### src/rtl/wb_dma_pkg.sv
// Shared types and widths for the Wishbone block-copy engine.
package wb_dma_pkg;
  localparam int AW = 16;
  localparam int DW = 16;

  typedef enum logic [2:0] {IDLE, RD, GAP_W, WR, GAP_R, FIN} dma_state_t;
endpackage

### src/rtl/if_wb.sv
// Wishbone B4 pipelined bus bundle (16-bit address and data).
interface if_wb import wb_dma_pkg::*; ();
  logic [AW-1:0] adr;
  logic [DW-1:0] dat_o;
  logic [DW-1:0] dat_i;
  logic          cyc;
  logic          stb;
  logic          we;
  logic          stall;
  logic          ack;

  modport master (output adr, dat_o, cyc, stb, we, input dat_i, stall, ack);
  modport slave  (input adr, dat_o, cyc, stb, we, output dat_i, stall, ack);
endinterface

### src/rtl/wb_dma_fifo.sv
// Chunk buffer: synchronous show-ahead FIFO holding one chunk of read data.
module wb_dma_fifo import wb_dma_pkg::*; #(
  parameter int FIFO_DEPTH = 8
) (
  input  logic          clk,
  input  logic          clr,
  input  logic          push,
  input  logic          pop,
  input  logic [DW-1:0] din,
  output logic [DW-1:0] dout,
  output logic          empty,
  output logic          full
);
  localparam int PW    = $clog2(FIFO_DEPTH);
  localparam int CNT_W = PW + 1;

  logic [DW-1:0]    mem [FIFO_DEPTH];
  logic [PW-1:0]    wr_ptr;
  logic [PW-1:0]    rd_ptr;
  logic [CNT_W-1:0] count;
  logic             do_push;
  logic             do_pop;

  assign do_push = push && !full;
  assign do_pop  = pop && !empty;
  assign empty   = (count == '0);
  assign full    = (count == CNT_W'(FIFO_DEPTH));
  assign dout    = mem[rd_ptr];

  // Pointers and occupancy; clear returns the buffer to empty.
  always_ff @(posedge clk) begin
    if (clr) begin
      wr_ptr <= '0;
      rd_ptr <= '0;
      count  <= '0;
    end else begin
      if (do_push) wr_ptr <= wr_ptr + PW'(1);
      if (do_pop)  rd_ptr <= rd_ptr + PW'(1);
      count <= count + CNT_W'(do_push) - CNT_W'(do_pop);
    end
  end

  // Storage array; contents are don't-care until written.
  always_ff @(posedge clk) begin
    if (do_push) mem[wr_ptr] <= din;
  end

  // Chunk length never exceeds the depth, so a push into a full buffer is a design bug.
  always_ff @(posedge clk) begin
    if (!clr) assert (!(push && full));
  end
endmodule

### src/rtl/wb_dma.sv
// Wishbone pipelined block-copy initiator: reads a chunk into the FIFO, then writes it out.
module wb_dma import wb_dma_pkg::*; #(
  parameter int FIFO_DEPTH = 8
) (
  input  logic          clk,
  input  logic          rst,
  input  logic          start,
  input  logic [AW-1:0] src_adr,
  input  logic [AW-1:0] dst_adr,
  input  logic [AW-1:0] len,
  output logic          busy,
  output logic          done,
  if_wb.master          wb
);
  localparam int CW = $clog2(FIFO_DEPTH) + 1;
  typedef logic [CW-1:0] cnt_t;

  dma_state_t    state;
  dma_state_t    state_nxt;
  cnt_t          n;
  cnt_t          issued;
  cnt_t          acked;
  logic [AW-1:0] rem;
  logic [AW-1:0] src;
  logic [AW-1:0] dst;

  logic          cyc;
  logic          stb;
  logic          we;
  logic [AW-1:0] adr;
  logic [DW-1:0] dat_o;

  logic          fifo_push;
  logic          fifo_pop;
  logic          fifo_empty;
  logic          fifo_full;
  logic [DW-1:0] fifo_dout;

  logic          issue;
  logic          last_ack;
  logic          chunk_end;

  // Words in the next chunk: whatever remains, capped at the FIFO depth.
  function automatic cnt_t chunk_size(input logic [AW-1:0] words);
    if (words >= AW'(FIFO_DEPTH)) return cnt_t'(FIFO_DEPTH);
    return cnt_t'(words);
  endfunction

  assign issue     = stb && !wb.stall;
  assign last_ack  = wb.ack && (acked == n - cnt_t'(1));
  assign chunk_end = (state == WR) && last_ack;

  assign wb.cyc   = cyc;
  assign wb.stb   = stb;
  assign wb.we    = we;
  assign wb.adr   = adr;
  assign wb.dat_o = dat_o;

  wb_dma_fifo #(.FIFO_DEPTH(FIFO_DEPTH)) u_fifo (
    .clk   (clk),
    .clr   (rst),
    .push  (fifo_push),
    .pop   (fifo_pop),
    .din   (wb.dat_i),
    .dout  (fifo_dout),
    .empty (fifo_empty),
    .full  (fifo_full)
  );

  // Next state and bus outputs; outputs depend only on registers so they hold under stall.
  always_comb begin
    state_nxt = state;
    cyc       = 1'b0;
    stb       = 1'b0;
    we        = 1'b0;
    adr       = '0;
    dat_o     = '0;
    busy      = 1'b0;
    done      = 1'b0;
    fifo_push = 1'b0;
    fifo_pop  = 1'b0;
    unique case (state)
      IDLE: begin
        if (start) state_nxt = (len == '0) ? FIN : RD;
      end
      RD: begin
        cyc       = 1'b1;
        busy      = 1'b1;
        stb       = (issued < n);
        adr       = src + AW'(issued);
        fifo_push = wb.ack && !fifo_full;
        if (last_ack) state_nxt = GAP_W;
      end
      GAP_W: begin
        busy      = 1'b1;
        state_nxt = WR;
      end
      WR: begin
        cyc      = 1'b1;
        we       = 1'b1;
        busy     = 1'b1;
        stb      = (issued < n);
        adr      = dst + AW'(issued);
        dat_o    = fifo_dout;
        fifo_pop = stb && !wb.stall && !fifo_empty;
        if (last_ack) state_nxt = (rem == AW'(n)) ? FIN : GAP_R;
      end
      GAP_R: begin
        busy      = 1'b1;
        state_nxt = RD;
      end
      FIN: begin
        done      = 1'b1;
        state_nxt = IDLE;
      end
      default: state_nxt = IDLE;
    endcase
  end

  // Control: state, per-phase counters, chunk size and remaining word count.
  always_ff @(posedge clk) begin
    if (rst) begin
      state  <= IDLE;
      n      <= '0;
      issued <= '0;
      acked  <= '0;
      rem    <= '0;
    end else begin
      state <= state_nxt;
      unique case (state)
        IDLE: begin
          if (start) begin
            rem    <= len;
            n      <= chunk_size(len);
            issued <= '0;
            acked  <= '0;
          end
        end
        RD, WR: begin
          if (issue)     issued <= issued + cnt_t'(1);
          if (wb.ack)    acked  <= acked + cnt_t'(1);
          if (chunk_end) rem    <= rem - AW'(n);
        end
        GAP_W: begin
          issued <= '0;
          acked  <= '0;
        end
        GAP_R: begin
          n      <= chunk_size(rem);
          issued <= '0;
          acked  <= '0;
        end
        default: ;
      endcase
    end
  end

  // Address registers: latched on start, advanced by one chunk when its writes complete.
  always_ff @(posedge clk) begin
    if (state == IDLE && start) begin
      src <= src_adr;
      dst <= dst_adr;
    end else if (chunk_end) begin
      src <= src + AW'(n);
      dst <= dst + AW'(n);
    end
  end
endmodule
### src/flat_wrapper.sv
// flat-port wrapper written by rule: the top's interface ports become plain ports
module wb_dma_flat import wb_dma_pkg::*;
#(
  parameter int FIFO_DEPTH = 8
)
  (clk, rst, start, src_adr, dst_adr, len, busy, done, wb_adr, wb_dat_o, wb_cyc, wb_stb, wb_we, wb_dat_i, wb_stall, wb_ack);
  if_wb wb_i ();
  input  logic clk;
  input  logic rst;
  input  logic start;
  input  logic [AW-1:0] src_adr;
  input  logic [AW-1:0] dst_adr;
  input  logic [AW-1:0] len;
  output logic busy;
  output logic done;
  output wire logic [$bits(wb_i.adr)-1:0] wb_adr;
  output wire logic [$bits(wb_i.dat_o)-1:0] wb_dat_o;
  output wire logic [$bits(wb_i.cyc)-1:0] wb_cyc;
  output wire logic [$bits(wb_i.stb)-1:0] wb_stb;
  output wire logic [$bits(wb_i.we)-1:0] wb_we;
  input wire logic [$bits(wb_i.dat_i)-1:0] wb_dat_i;
  input wire logic [$bits(wb_i.stall)-1:0] wb_stall;
  input wire logic [$bits(wb_i.ack)-1:0] wb_ack;
  assign wb_adr = wb_i.adr;
  assign wb_dat_o = wb_i.dat_o;
  assign wb_cyc = wb_i.cyc;
  assign wb_stb = wb_i.stb;
  assign wb_we = wb_i.we;
  assign wb_i.dat_i = wb_dat_i;
  assign wb_i.stall = wb_stall;
  assign wb_i.ack = wb_ack;
  wb_dma #(.FIFO_DEPTH(FIFO_DEPTH)) u_core (.clk(clk), .rst(rst), .start(start), .src_adr(src_adr), .dst_adr(dst_adr), .len(len), .busy(busy), .done(done), .wb(wb_i));
endmodule
### config.mk
export PLATFORM = ihp-sg13g2
export DESIGN_NAME = wb_dma_flat
export DESIGN_NICKNAME = d
export VERILOG_FILES = /design/src/rtl/wb_dma_pkg.sv /design/src/rtl/if_wb.sv /design/src/rtl/wb_dma_fifo.sv /design/src/rtl/wb_dma.sv /design/src/flat_wrapper.sv
export SDC_FILE = /design/constraint.sdc
export NUM_CORES = 1
export LEC_CHECK = 0
export ABC_CLOCK_PERIOD_IN_PS = 1900
export BUFFER_PORTS_ARGS = -buffer_cell sg13g2_buf_4
export CORE_MARGIN = 25
export CORE_UTILIZATION = 60
export CTS_BUF_LIST = sg13g2_buf_4 sg13g2_buf_8
export DETAILED_ROUTE_END_ITERATION = 8
export PLACE_DENSITY_LB_ADDON = 0.05
export REMOVE_ABC_BUFFERS = 1
export SLEW_MARGIN = 25
export SYNTH_ARGS = -nofsm -noshare
export SYNTH_HDL_FRONTEND = slang
export SYNTH_SLANG_ARGS = --single-unit
### constraint.sdc
create_clock -name clk -period 1.9 [get_ports clk]
set_clock_uncertainty 0.05 [all_clocks]
set_input_delay 0.19 -clock clk [delete_from_list [all_inputs] [get_ports clk]]
set_output_delay 0.19 -clock clk [all_outputs]
set_load 0.03 [all_outputs]
==> results of run 1 <==
==> tightest hold or removal path: stages <==
cell	delay (ns)
buf_4	0.06
nand2_1	0.03
o21ai_1	0.04
==> cells by family (layout without fill, tap and decap cells) <==
group | Yosys count | count (layout)
and+or+nand+nor | 369 | 369
DFF | 204 | 204
AOI/OAI and AO/OA | 184 | 184
muxes | 175 | 175
buffers and inverters | 149 | 310
xor gates and xnor gates | 66 | 66
other | 1 | 204
==> what timing repair did <==
| action | 4_1_cts | 5_1_grt |
|---|---|---|
| hold buffers | 0 | 1 |
| pin swaps | 10 | 17 |
| setup buffers | 11 | 8 |
| setup endpoints to repair | 20 | 133 |
| gates resized for setup | 12 | 23 |
| endpoints found under the hold margin | 0 | 1 |
==> path summary, 6_finish.rpt <==
path,from,endpoint,slack [ns],cells past startpoint
setup reg to reg,u_core.state[2]$_SDFFE_PP0P_,u_core.u_fifo.mem[2][3]$_DFFE_PP_,0.12,10
hold reg to reg,u_core.rem[14]$_SDFFE_PP0P_,u_core.rem[14]$_SDFFE_PP0P_,0.26,2
setup / recovery,u_core.state[2]$_SDFFE_PP0P_,wb_adr[7],-0.002,11
hold / removal,src_adr[6],u_core.src[6]$_DFFE_PP_,0.03,3
==> routing by layer <==
metal	GRT usage, %	up-vias	share of wire [%]
Metal1	-	4696	-
Metal5	0	-	0
Metal2	23.7	3998	55
Metal3	13.6	145	42
Metal4	0.255	0	2.6
==> cell usage after synthesis, types with 5 or more instances <==
master,instances
and3_1,8
nand2_1,93
buf_4,12
nor2b_1,13
o21ai_1,80
buf_1,68
a21o_1,9
buf_16,5
a22oi_1,8
dfrbpq_1,204
or3_1,6
and2_1,25
xor2_1,16
nand4_1,19
buf_8,12
nand2b_1,34
nor3_1,41
a221oi_1,12
or2_1,12
nand3_1,28
buf_2,21
a21oi_1,72
nor4_1,14
nor2_1,66
mux2_1,143
xnor2_1,50
mux4_1,32
inv_1,29
==> report_power, final <==
group          internal (uW)  switching (uW)
Combinational            525             464
Sequential              6300             183
Clock                   1320            1070
==> final cells by class <==
cell class / count / area share [%]
Clock inverter: 1 / 0.0217
Clock buffer: 34 / 3.20
Tie cell: 204 / 5.92
Timing Repair Buffer: 244 / 10.7
Sequential cell: 204 / 40.0
Multi-Input combinational cell: 794 / 39.5
Inverter: 31 / 0.747
==> sequential cells by signal, indices dropped and copies added (netlist names), named ones only <==
register / flops
u_core.issued: 4
u_core.u_fifo.rd_ptr: 3
u_core.dst: 16
u_core.n: 4
u_core.acked: 4
u_core.rem: 16
u_core.u_fifo.mem: 128
u_core.u_fifo.count: 4
u_core.src: 16
u_core.u_fifo.wr_ptr: 3
u_core.state: 3
==> through the flow <==
step	setup TNS (ns)	setup WS, ns	area, um2	hold WS, ns
after floorplan	-123.42	-1.28	21500	0.193
final	-0.00188	-0.00188	25000	0.0264
after global routing	-1.25	-0.126	25000	0.00148
after CTS	-0.0672	-0.0200	24900	0.00568
after global placement	0	0.147	23900	0.234
after detailed placement	0	0.0676	23900	0.249
==> cell usage in the layout, fill, tap and decap left out, types with 2 or more instances in the layout <==
cell | netlist | final
tiehi | 1 | 204
dfrbpq_1 | 204 | 197
mux2_1 | 143 | 142
buf_1 | 68 | 115
buf_4 | 12 | 108
nand2_1 | 93 | 92
o21ai_1 | 80 | 80
a21oi_1 | 72 | 69
nor2_1 | 66 | 63
xnor2_1 | 50 | 50
nor3_1 | 41 | 39
buf_8 | 12 | 39
nand2b_1 | 34 | 34
mux4_1 | 32 | 32
inv_1 | 29 | 30
nand3_1 | 28 | 28
and2_1 | 25 | 24
nand4_1 | 19 | 19
xor2_1 | 16 | 16
buf_2 | 21 | 15
nor2b_1 | 13 | 13
nor4_1 | 14 | 13
a221oi_1 | 12 | 12
or2_1 | 12 | 11
a21o_1 | 9 | 9
a22oi_1 | 8 | 8
and3_1 | 8 | 7
dfrbpq_2 | 0 | 7
a21oi_2 | 3 | 6
or3_1 | 6 | 6
nor3_2 | 2 | 4
nor4_2 | 3 | 4
nor2_2 | 0 | 3
nand3b_1 | 2 | 2
==> flow_summary.toml, run 1 <==
[sta]
setup_viol = 1
maxSlewHeadroom_pct = 86.6
drv_fanout = 0
timing.fmax_mhz = 526
hold_violations = 0
min_period_ns = 1.90
tightest_slew_ns = 0.337
drv_slew = 0
rsz0062_at_grt = "yes"
finalCritPeriodShare_pct = 100
fin_ws_ns = -0.00188

[final_layout]
final-instance-count-excl-fill = 1512
multiInputGateArea_um2 = 9880
n_fill_cell = 1625
area_delta_synth_final_pct = 17.1
nNetsFinal = 1579
seq_area_um2 = 10000
antennaDiodeCount = 0
drive_above_1_share_pct = 12.9
final_core_util_pct = 71.8

[synthesis]
yosys.area_share.simple_pct = 15.2
seq_area_frac_synth_pct = 46.8
yosys.area.top_type = "dfrbpq_1"
post_synth_xor_area_fraction_pct = 4.48
ys_warn_count = 1
synth_comb_area_leader = "multiplexers"
ys_types = 38
synth.top_cell.area_share_pct = 46.8
synth_cells = 1148
synth-seq-cells = 204
synth-compound-area-share_pct = 8.41
avgSynthCellArea_um2 = 18.6
dominantRegCellSynth = "dfrbpq_1"
synthMuxAreaShare_pct = 17.8
yosys-top-cells-area = "dfrbpq_1, mux2_1, mux4_1, o21ai_1, xnor2_1"
syn_area_um2 = 21400

[routing]
dr.pass1.iters = 4
wire_per_inst_um = 26.4
totalWireLength_um = 39900
vias_per_cell = 5.85
drt_iter0_drc = 588
drcViolationCount = 0
drt-metal2-wl_um = 22000
metal3WireLength_um = 16900
vias = 8839
antenna_left = 0
wl_metal4_um = 1050

[clocking]
cts-root-buf = "buf_8"
cts_buffer_depth = 3
cts_sinks = 204
htreeDepth = 2
tritoncts = "done"
path_clk_slew_ns = 0.03
clkLatencyLatePin_ns = 0.27
cts_buffers = 31

[outcome]
status = "finished, violations left"
violations = "negative setup slack"

[setup_path]
slowest_delay_ns = 0.24
endpoint_kind = "output pin"
path_delay_family = "simple AND/OR/NAND/NOR gates"
cp_cell_sequence = "nand2b_2 > inv_8 > nand2_2 > inv_4 > nor2_1 > a221oi_1 > buf_4 > nor3_1 > xnor2_1 > nor2_1 > buf_4"
path_class = "reg -> out"
cp.required_ns = 1.66
crit_path_max_fanout = 7
cp_num_buf_inv = 4
worstPathArrival_ns = 1.66
slowest_stage = "a221oi_1"
start_kind = "flop"

[grt]
grtUsageTotal_pct = 9.13
grt_pass1_wl_um = 62800
grt_max_degree = 9
antenna_found_initial = 0
grt_pass1_vias = 9238
grt_overflow = 0

[pwr]
power_density_nw_per_um2 = 394
ir_worst_vdd_v = 0.00872
total_leakage_power_uw = 0.757
total_power_uw = 9850

[placed_design]
port_buffers = 105
gp_congestion = 0.497
hpwl_um = 30800
placed_cells = 1457

[floorplanning]
ios = 106
dieHeight_um = 239
fp.dieArea_um2 = 57000
die_x_um = 239
rows = 49
well_tap_count = 0
fp.coreArea_um2 = 34900
initial_core_util_pct = 61.3

[job]
maxCapViolCount = 0

[worst_hold_path]
hold_path.class = "in -> reg"
Power figures use the tool's default switching activity.
==> run 2, diff against run 1 <==
Settings changed: REMOVE_ABC_BUFFERS 1 to not set, SYNTH_HIERARCHICAL set to 1.
==> run 2 against run 1 <==
The flow now finishes without violations. Setup slack improved by 0.0097 ns. Combinational power rose by 14%. Sequential power fell by 0.8%. Register-to-register slack improved by 0.02 ns. Flip-flop and latch count did not move. Utilization fell by 0.31 points. Clock-buffer cell count fell by 1. Critical path type unchanged. Highest routed layer is now Metal5.
==> flow_summary.toml, run 2 <==
[outcome]
status = "completed"

[synthesis]
dominantRegCellSynth = "dfrbpq_1"
ys_types = 42
syn_area_um2 = 22400
avgSynthCellArea_um2 = 18.3
synth.top_cells.by_count = "dfrbpq_1, mux2_1, nand2_1, nor2_1, o21ai_1"
yosys.area.top_type = "dfrbpq_1"
ys_warn_count = 5
synth_most_common_cell = "dfrbpq_1"
synth_cells = 1226
yosys-top-cells-area = "dfrbpq_1, mux2_1, mux4_1, o21ai_1, nand2_1"
synth-seq-cells = 204
seq_area_frac_synth_pct = 44.6
synth.top_cell.area_share_pct = 44.6

[sta]
min_period_ns = 1.89
whs_ns = 0.0235
finalCritPeriodShare_pct = 99.6
drv_slew = 0
setup_viol = 0
rsz0062_at_grt = "yes"
drv_fanout = 0
maxSlewHeadroom_pct = 86.8
timing.fmax_mhz = 528
tns_ns = 0
hold_violations = 0
tightest_slew_ns = 0.332

[clocking]
htreeDepth = 2
cts-root-buf = "buf_8"
cts_sinks = 204
clkLatencyLatePin_ns = 0.28
path_clk_slew_ns = 0.04
tritoncts = "done"
cts_buffer_depth = 3
cts_buffers = 31

[setup_path]
endpoint_kind = "output pin"
start_kind = "flop"
worstPathArrival_ns = 1.65
slowest_delay_ns = 0.21
cp_common_cell = "buf_4"
slowest_stage = "dfrbpq_2"
crit_path_max_fanout = 8
cp.required_ns = 1.66
path_class = "reg -> out"
cp_cell_sequence = "nand3b_1 > buf_2 > mux2_1 > or4_1 > nand3_1 > buf_4 > or3_1 > a21oi_1 > buf_4"

[grt]
grt_overflow = 0
grt_pass1_vias = 9921
grt_max_degree = 9
grtUsageTotal_pct = 9.48
grt_pass1_wl_um = 66600
antenna_found_initial = 0

[final_layout]
largest_register = "u_core/u_fifo/mem"
antennaDiodeCount = 0
drive_above_1_share_pct = 13.2
nNetsFinal = 1662
final_cell_mix = "tiehi, dfrbpq_1, mux2_1"
largest_register_ffs = 128
final_common_cell = "tiehi"
area_delta_synth_final_pct = 16.0

[routing]
vias = 9688
dr.pass1.iters = 5
drt_iter0_drc = 686
drcViolationCount = 0
antenna_left = 0
vias_per_cell = 6.07
wire_per_inst_um = 26.9
totalWireLength_um = 42900

[pwr]
p_sw_uw = 1800
p_comb_share_pct = 11.4
ir_worst_vdd_v = 0.00913
total_leakage_power_uw = 0.805
p_seq_share_pct = 64.9
p_clk_share_pct = 23.7
switching_share_pct = 18.1
intPower_uw = 8110
power_density_nw_per_um2 = 381

[placed_design]
gp_congestion = 0.532
hpwl_um = 33200
port_buffers = 105

[worst_hold_path]
hold_path.class = "in -> reg"

[job]
maxCapViolCount = 0

[floorplanning]
dieHeight_um = 243
fp.coreArea_um2 = 36400
fp.dieArea_um2 = 59200
rows = 50
die_x_um = 243
initial_core_util_pct = 61.6
ios = 106
well_tap_count = 0
run 2: timing repair:
item,4_1_cts,5_1_grt
gates cloned,0,0
pin swaps,4,21
resized for setup,15,19
endpoints found under the hold margin,0,2
hold buffers,0,2
setup endpoints to repair,28,58
setup buffers,7,18
run 2: cell type report:
cell class	instances	area [um2]
Timing Repair Buffer	259	2920
Clock buffer	33	778
Inverter	45	254
Sequential cell	204	10000
Tie cell	204	1480
Multi-Input combinational cell	848	10600
Fill cell	1675	10400
Clock inverter	3	18.1
run 2: layer usage:
| layer | track usage (%) | up-vias | routed length, um |
|---|---|---|---|
| Metal1 | - | 5048 | - |
| Metal5 | 0 | - | 40 |
| Metal2 | 23.7 | 4389 | 22400 |
| Metal3 | 14.9 | 246 | 18900 |
| Metal4 | 0.281 | 5 | 1590 |
run 2: worst max-delay path, delay by kind of cell (launching register included):
kind | cells | cell delay (ns)
buffers and inverters | 3 | 0.39
AND/OR/NAND/NOR | 4 | 0.54
AO/OA/AOI/OAI | 1 | 0.09
flip-flops | 1 | 0.21
multiplexers | 1 | 0.15
run 2: per-stage QoR:
stage                     cell area, um2  power (uW)  worst slack [ns]  utilization (%)  std cells
final                              26000        9910           0.00782             71.5       1596
after global routing               26000       10200            -0.102             71.5       1596
after CTS                          25700        9910          -0.00284             70.7       1576
after detailed placement           24800        7570            0.0427             68.3       1533
after global placement             24800        7540             0.122             68.3       1533
after floorplan                    23900        7250            0.0661                -       1428
run 2: path summary, 6_finish.rpt:
path                                           start                                  to  slack (ns)  depth (start not counted)
setup / recovery        u_core/state[2]$_SDFFE_PP0P_                          wb_adr[12]       0.008                          9
hold / removal                                   rst          u_core/rem[2]$_SDFFE_PP0P_        0.02                          2
setup reg to reg            u_core/n[3]$_SDFFE_PP0P_            u_core/src[12]$_DFFE_PP_        0.14                          8
hold reg to reg   u_core/u_fifo/mem[4][10]$_DFFE_PP_  u_core/u_fifo/mem[4][10]$_DFFE_PP_        0.27                          1
run 2: power groups by stage:
stage	registers [uW]	clock network, uW	logic (uW)
4_1_cts	6430	2390	1090
2_1_floorplan	6390	0	857
3_3_place_gp	6480	0	1060
3_5_place_dp	6490	0	1080
6_report	6430	2350	1130
5_1_grt	6470	2530	1230
run 2: logic make-up after synthesis:
| kind of cell | Yosys count | synth area share (%) |
|---|---|---|
| AOI/OAI and AO/OA | 191 | 8.52 |
| xor gates and xnor gates | 42 | 2.72 |
| buffers and inverters | 172 | 8.41 |
| DFF | 204 | 44.6 |
| muxes | 196 | 18.8 |
| other | 2 | 0.0647 |
| and+or+nand+nor | 419 | 17.0 |
==> run 3, diff against run 2 <==
Settings changed: CORE_UTILIZATION 60 to 62.
==> run 3 against run 2 <==
The flow now finishes with violations (negative setup slack). Worst hold slack improved by 0.0039 ns. Flip-flop and latch count did not move. Sequential share of layout area rose by 0.34 points. Die area fell by 2.6%. Utilization rose by 1.9 points. Register-to-register slack got worse by 0.03 ns. Setup slack got worse by 0.039 ns.
==> flow_summary.toml, run 3 (same netlist as run 2, synthesis figures left out) <==
[outcome]
status = "finished, violations left"
violations = "negative setup slack"

[final_layout]
n_fill_cell = 1599
area_delta_synth_final_pct = 15.0
antennaDiodeCount = 0
seq_area_um2 = 10000
final_cell_mix = "tiehi, dfrbpq_1, mux2_1"
drive_above_1_share_pct = 12.4
final_design_area_no_fill_um2 = 25800
nNetsFinal = 1651
multiInputGateArea_um2 = 10600
largest_register = "u_core/u_fifo/mem"
largest_register_ffs = 128
final_core_util_pct = 73.4
final_common_cell = "tiehi"

[sta]
rsz0062_at_grt = "yes"
hold_violations = 0
whs_ns = 0.0273
timing.fmax_mhz = 518
finalCritPeriodShare_pct = 102
maxSlewHeadroom_pct = 86.3
drv_fanout = 0
drv_slew = 0
fin_ws_ns = -0.0315
setup_viol = 5
min_period_ns = 1.93
tightest_slew_ns = 0.345

[setup_path]
slowest_stage = "or4_1"
r2r_slack_ns = 0.11
reg2reg_depth = 9
cp_cell_sequence = "nand3b_1 > buf_8 > mux2_1 > or4_1 > nand3_1 > buf_4 > buf_2 > o21ai_1 > a21oi_1 > buf_4"
path_delay_family = "simple AND/OR/NAND/NOR gates"
crit_path_max_fanout = 7
worstPathArrival_ns = 1.69
path_class = "reg -> out"
worstReg2RegEnd = "u_core/u_fifo/mem[3][10]$_DFFE_PP_"
slowest_delay_ns = 0.25
start_kind = "flop"
cp.required_ns = 1.66
timing.rr.start = "u_core/state[0]$_SDFFE_PP0P_"
cp.depth = 10
cp_common_cell = "buf_4"
endpoint_kind = "output pin"
cp_num_buf_inv = 4

[floorplanning]
ios = 106
initial_core_util_pct = 63.9
rows = 49
well_tap_count = 0
dieHeight_um = 240
die_x_um = 240
fp.coreArea_um2 = 35100
fp.dieArea_um2 = 57700

[grt]
grt_pass1_wl_um = 66000
antenna_found_initial = 0
grt_overflow = 0
grt_max_degree = 9
grtUsageTotal_pct = 9.44
grt_pass1_vias = 10000

[routing]
vias_per_cell = 6.11
drcViolationCount = 0
wl_metal4_um = 1450
dr.pass1.iters = 5
antenna_left = 0
totalWireLength_um = 42000
drt_iter0_drc = 541
metal3WireLength_um = 18700
wire_per_inst_um = 26.5
vias = 9676
drt-metal2-wl_um = 21800

[clocking]
htreeDepth = 2
clkLatencyLatePin_ns = 0.27
cts_buffer_depth = 3
cts_buffers = 31
path_clk_slew_ns = 0.04
cts_sinks = 204
cts-root-buf = "buf_8"
tritoncts = "done"

[placed_design]
gp_congestion = 0.534
hpwl_um = 32800
dpl_worst_slack_ns = 0.0476
postPlaceCellArea_um2 = 24800
port_buffers = 105

[worst_hold_path]
min_from = "dst_adr[10]"
hold_path.class = "in -> reg"
whs_path_depth = 3
holdPathEnd = "u_core/dst[10]$_DFFE_PP_"

[pwr]
total_leakage_power_uw = 0.729
power_density_nw_per_um2 = 384
total_power_uw = 9890
ir_worst_vdd_v = 0.00452

[job]
maxCapViolCount = 0
run 3: stage by stage:
stage               std cells  setup TNS [ns]
floorplan                1428               0
global placement         1535               0
detailed placement       1535               0
CTS                      1578         -0.0350
global route             1583           -1.27
finish                   1583          -0.106
run 3: worst reg2reg max path: cells and delay by family, from the launching register on:
| family | cells | stage delay, ns |
|---|---|---|
| AOI/OAI and AO/OA | 1 | 0.11 |
| buffers and inverters | 3 | 0.45 |
| DFF | 1 | 0.19 |
| muxes | 1 | 0.20 |
| and+or+nand+nor | 4 | 0.67 |
run 3: cell type report:
cell class	instances	area share [%]
multi-input combinational	848	41.0
sequential	204	38.8
clock buffer	33	3.02
timing repair buffer	248	10.5
inverter	45	0.985
tie	204	5.74
clock inverter	1	0.0422
run 3: what timing repair did:
item	CTS	global route
pin swaps	7	6
resized for setup	6	15
endpoints found under the setup margin	14	62
endpoints found under the hold margin	1	0
hold buffers	1	0
setup buffers	8	5
run 3: worst max path at each step:
stage | from | slack [ns] | end
global placement | u_core/u_fifo/count[2]$_SDFF_PP0_ | 0.10 | u_core/u_fifo/mem[4][4]$_DFFE_PP_
floorplan | u_core/state[0]$_SDFFE_PP0P_ | 0.07 | u_core/u_fifo/mem[3][10]$_DFFE_PP_
finish | u_core/state[2]$_SDFFE_PP0P_ | -0.03 | wb_adr[12]
CTS | u_core/state[2]$_SDFFE_PP0P_ | -0.01 | wb_adr[12]
global route | u_core/state[2]$_SDFFE_PP0P_ | -0.13 | wb_adr[12]
detailed placement | u_core/state[0]$_SDFFE_PP0P_ | 0.05 | u_core/u_fifo/mem[3][15]$_DFFE_PP_
run 3: per-layer routing:
layer / up-vias / share of wire [%] / global-route usage (%)
Metal1: 5016 / - / -
Metal2: 4385 / 52 / 23.2
Metal3: 275 / 45 / 15.2
Metal4: 0 / 3.5 / 0.217
Metal5: - / 0 / 0
run 3: where the power goes:
part           total [uW]  internal [uW]  switching, uW
logic                1120            571            546
clock network        2350           1280           1070
registers            6420           6240            179
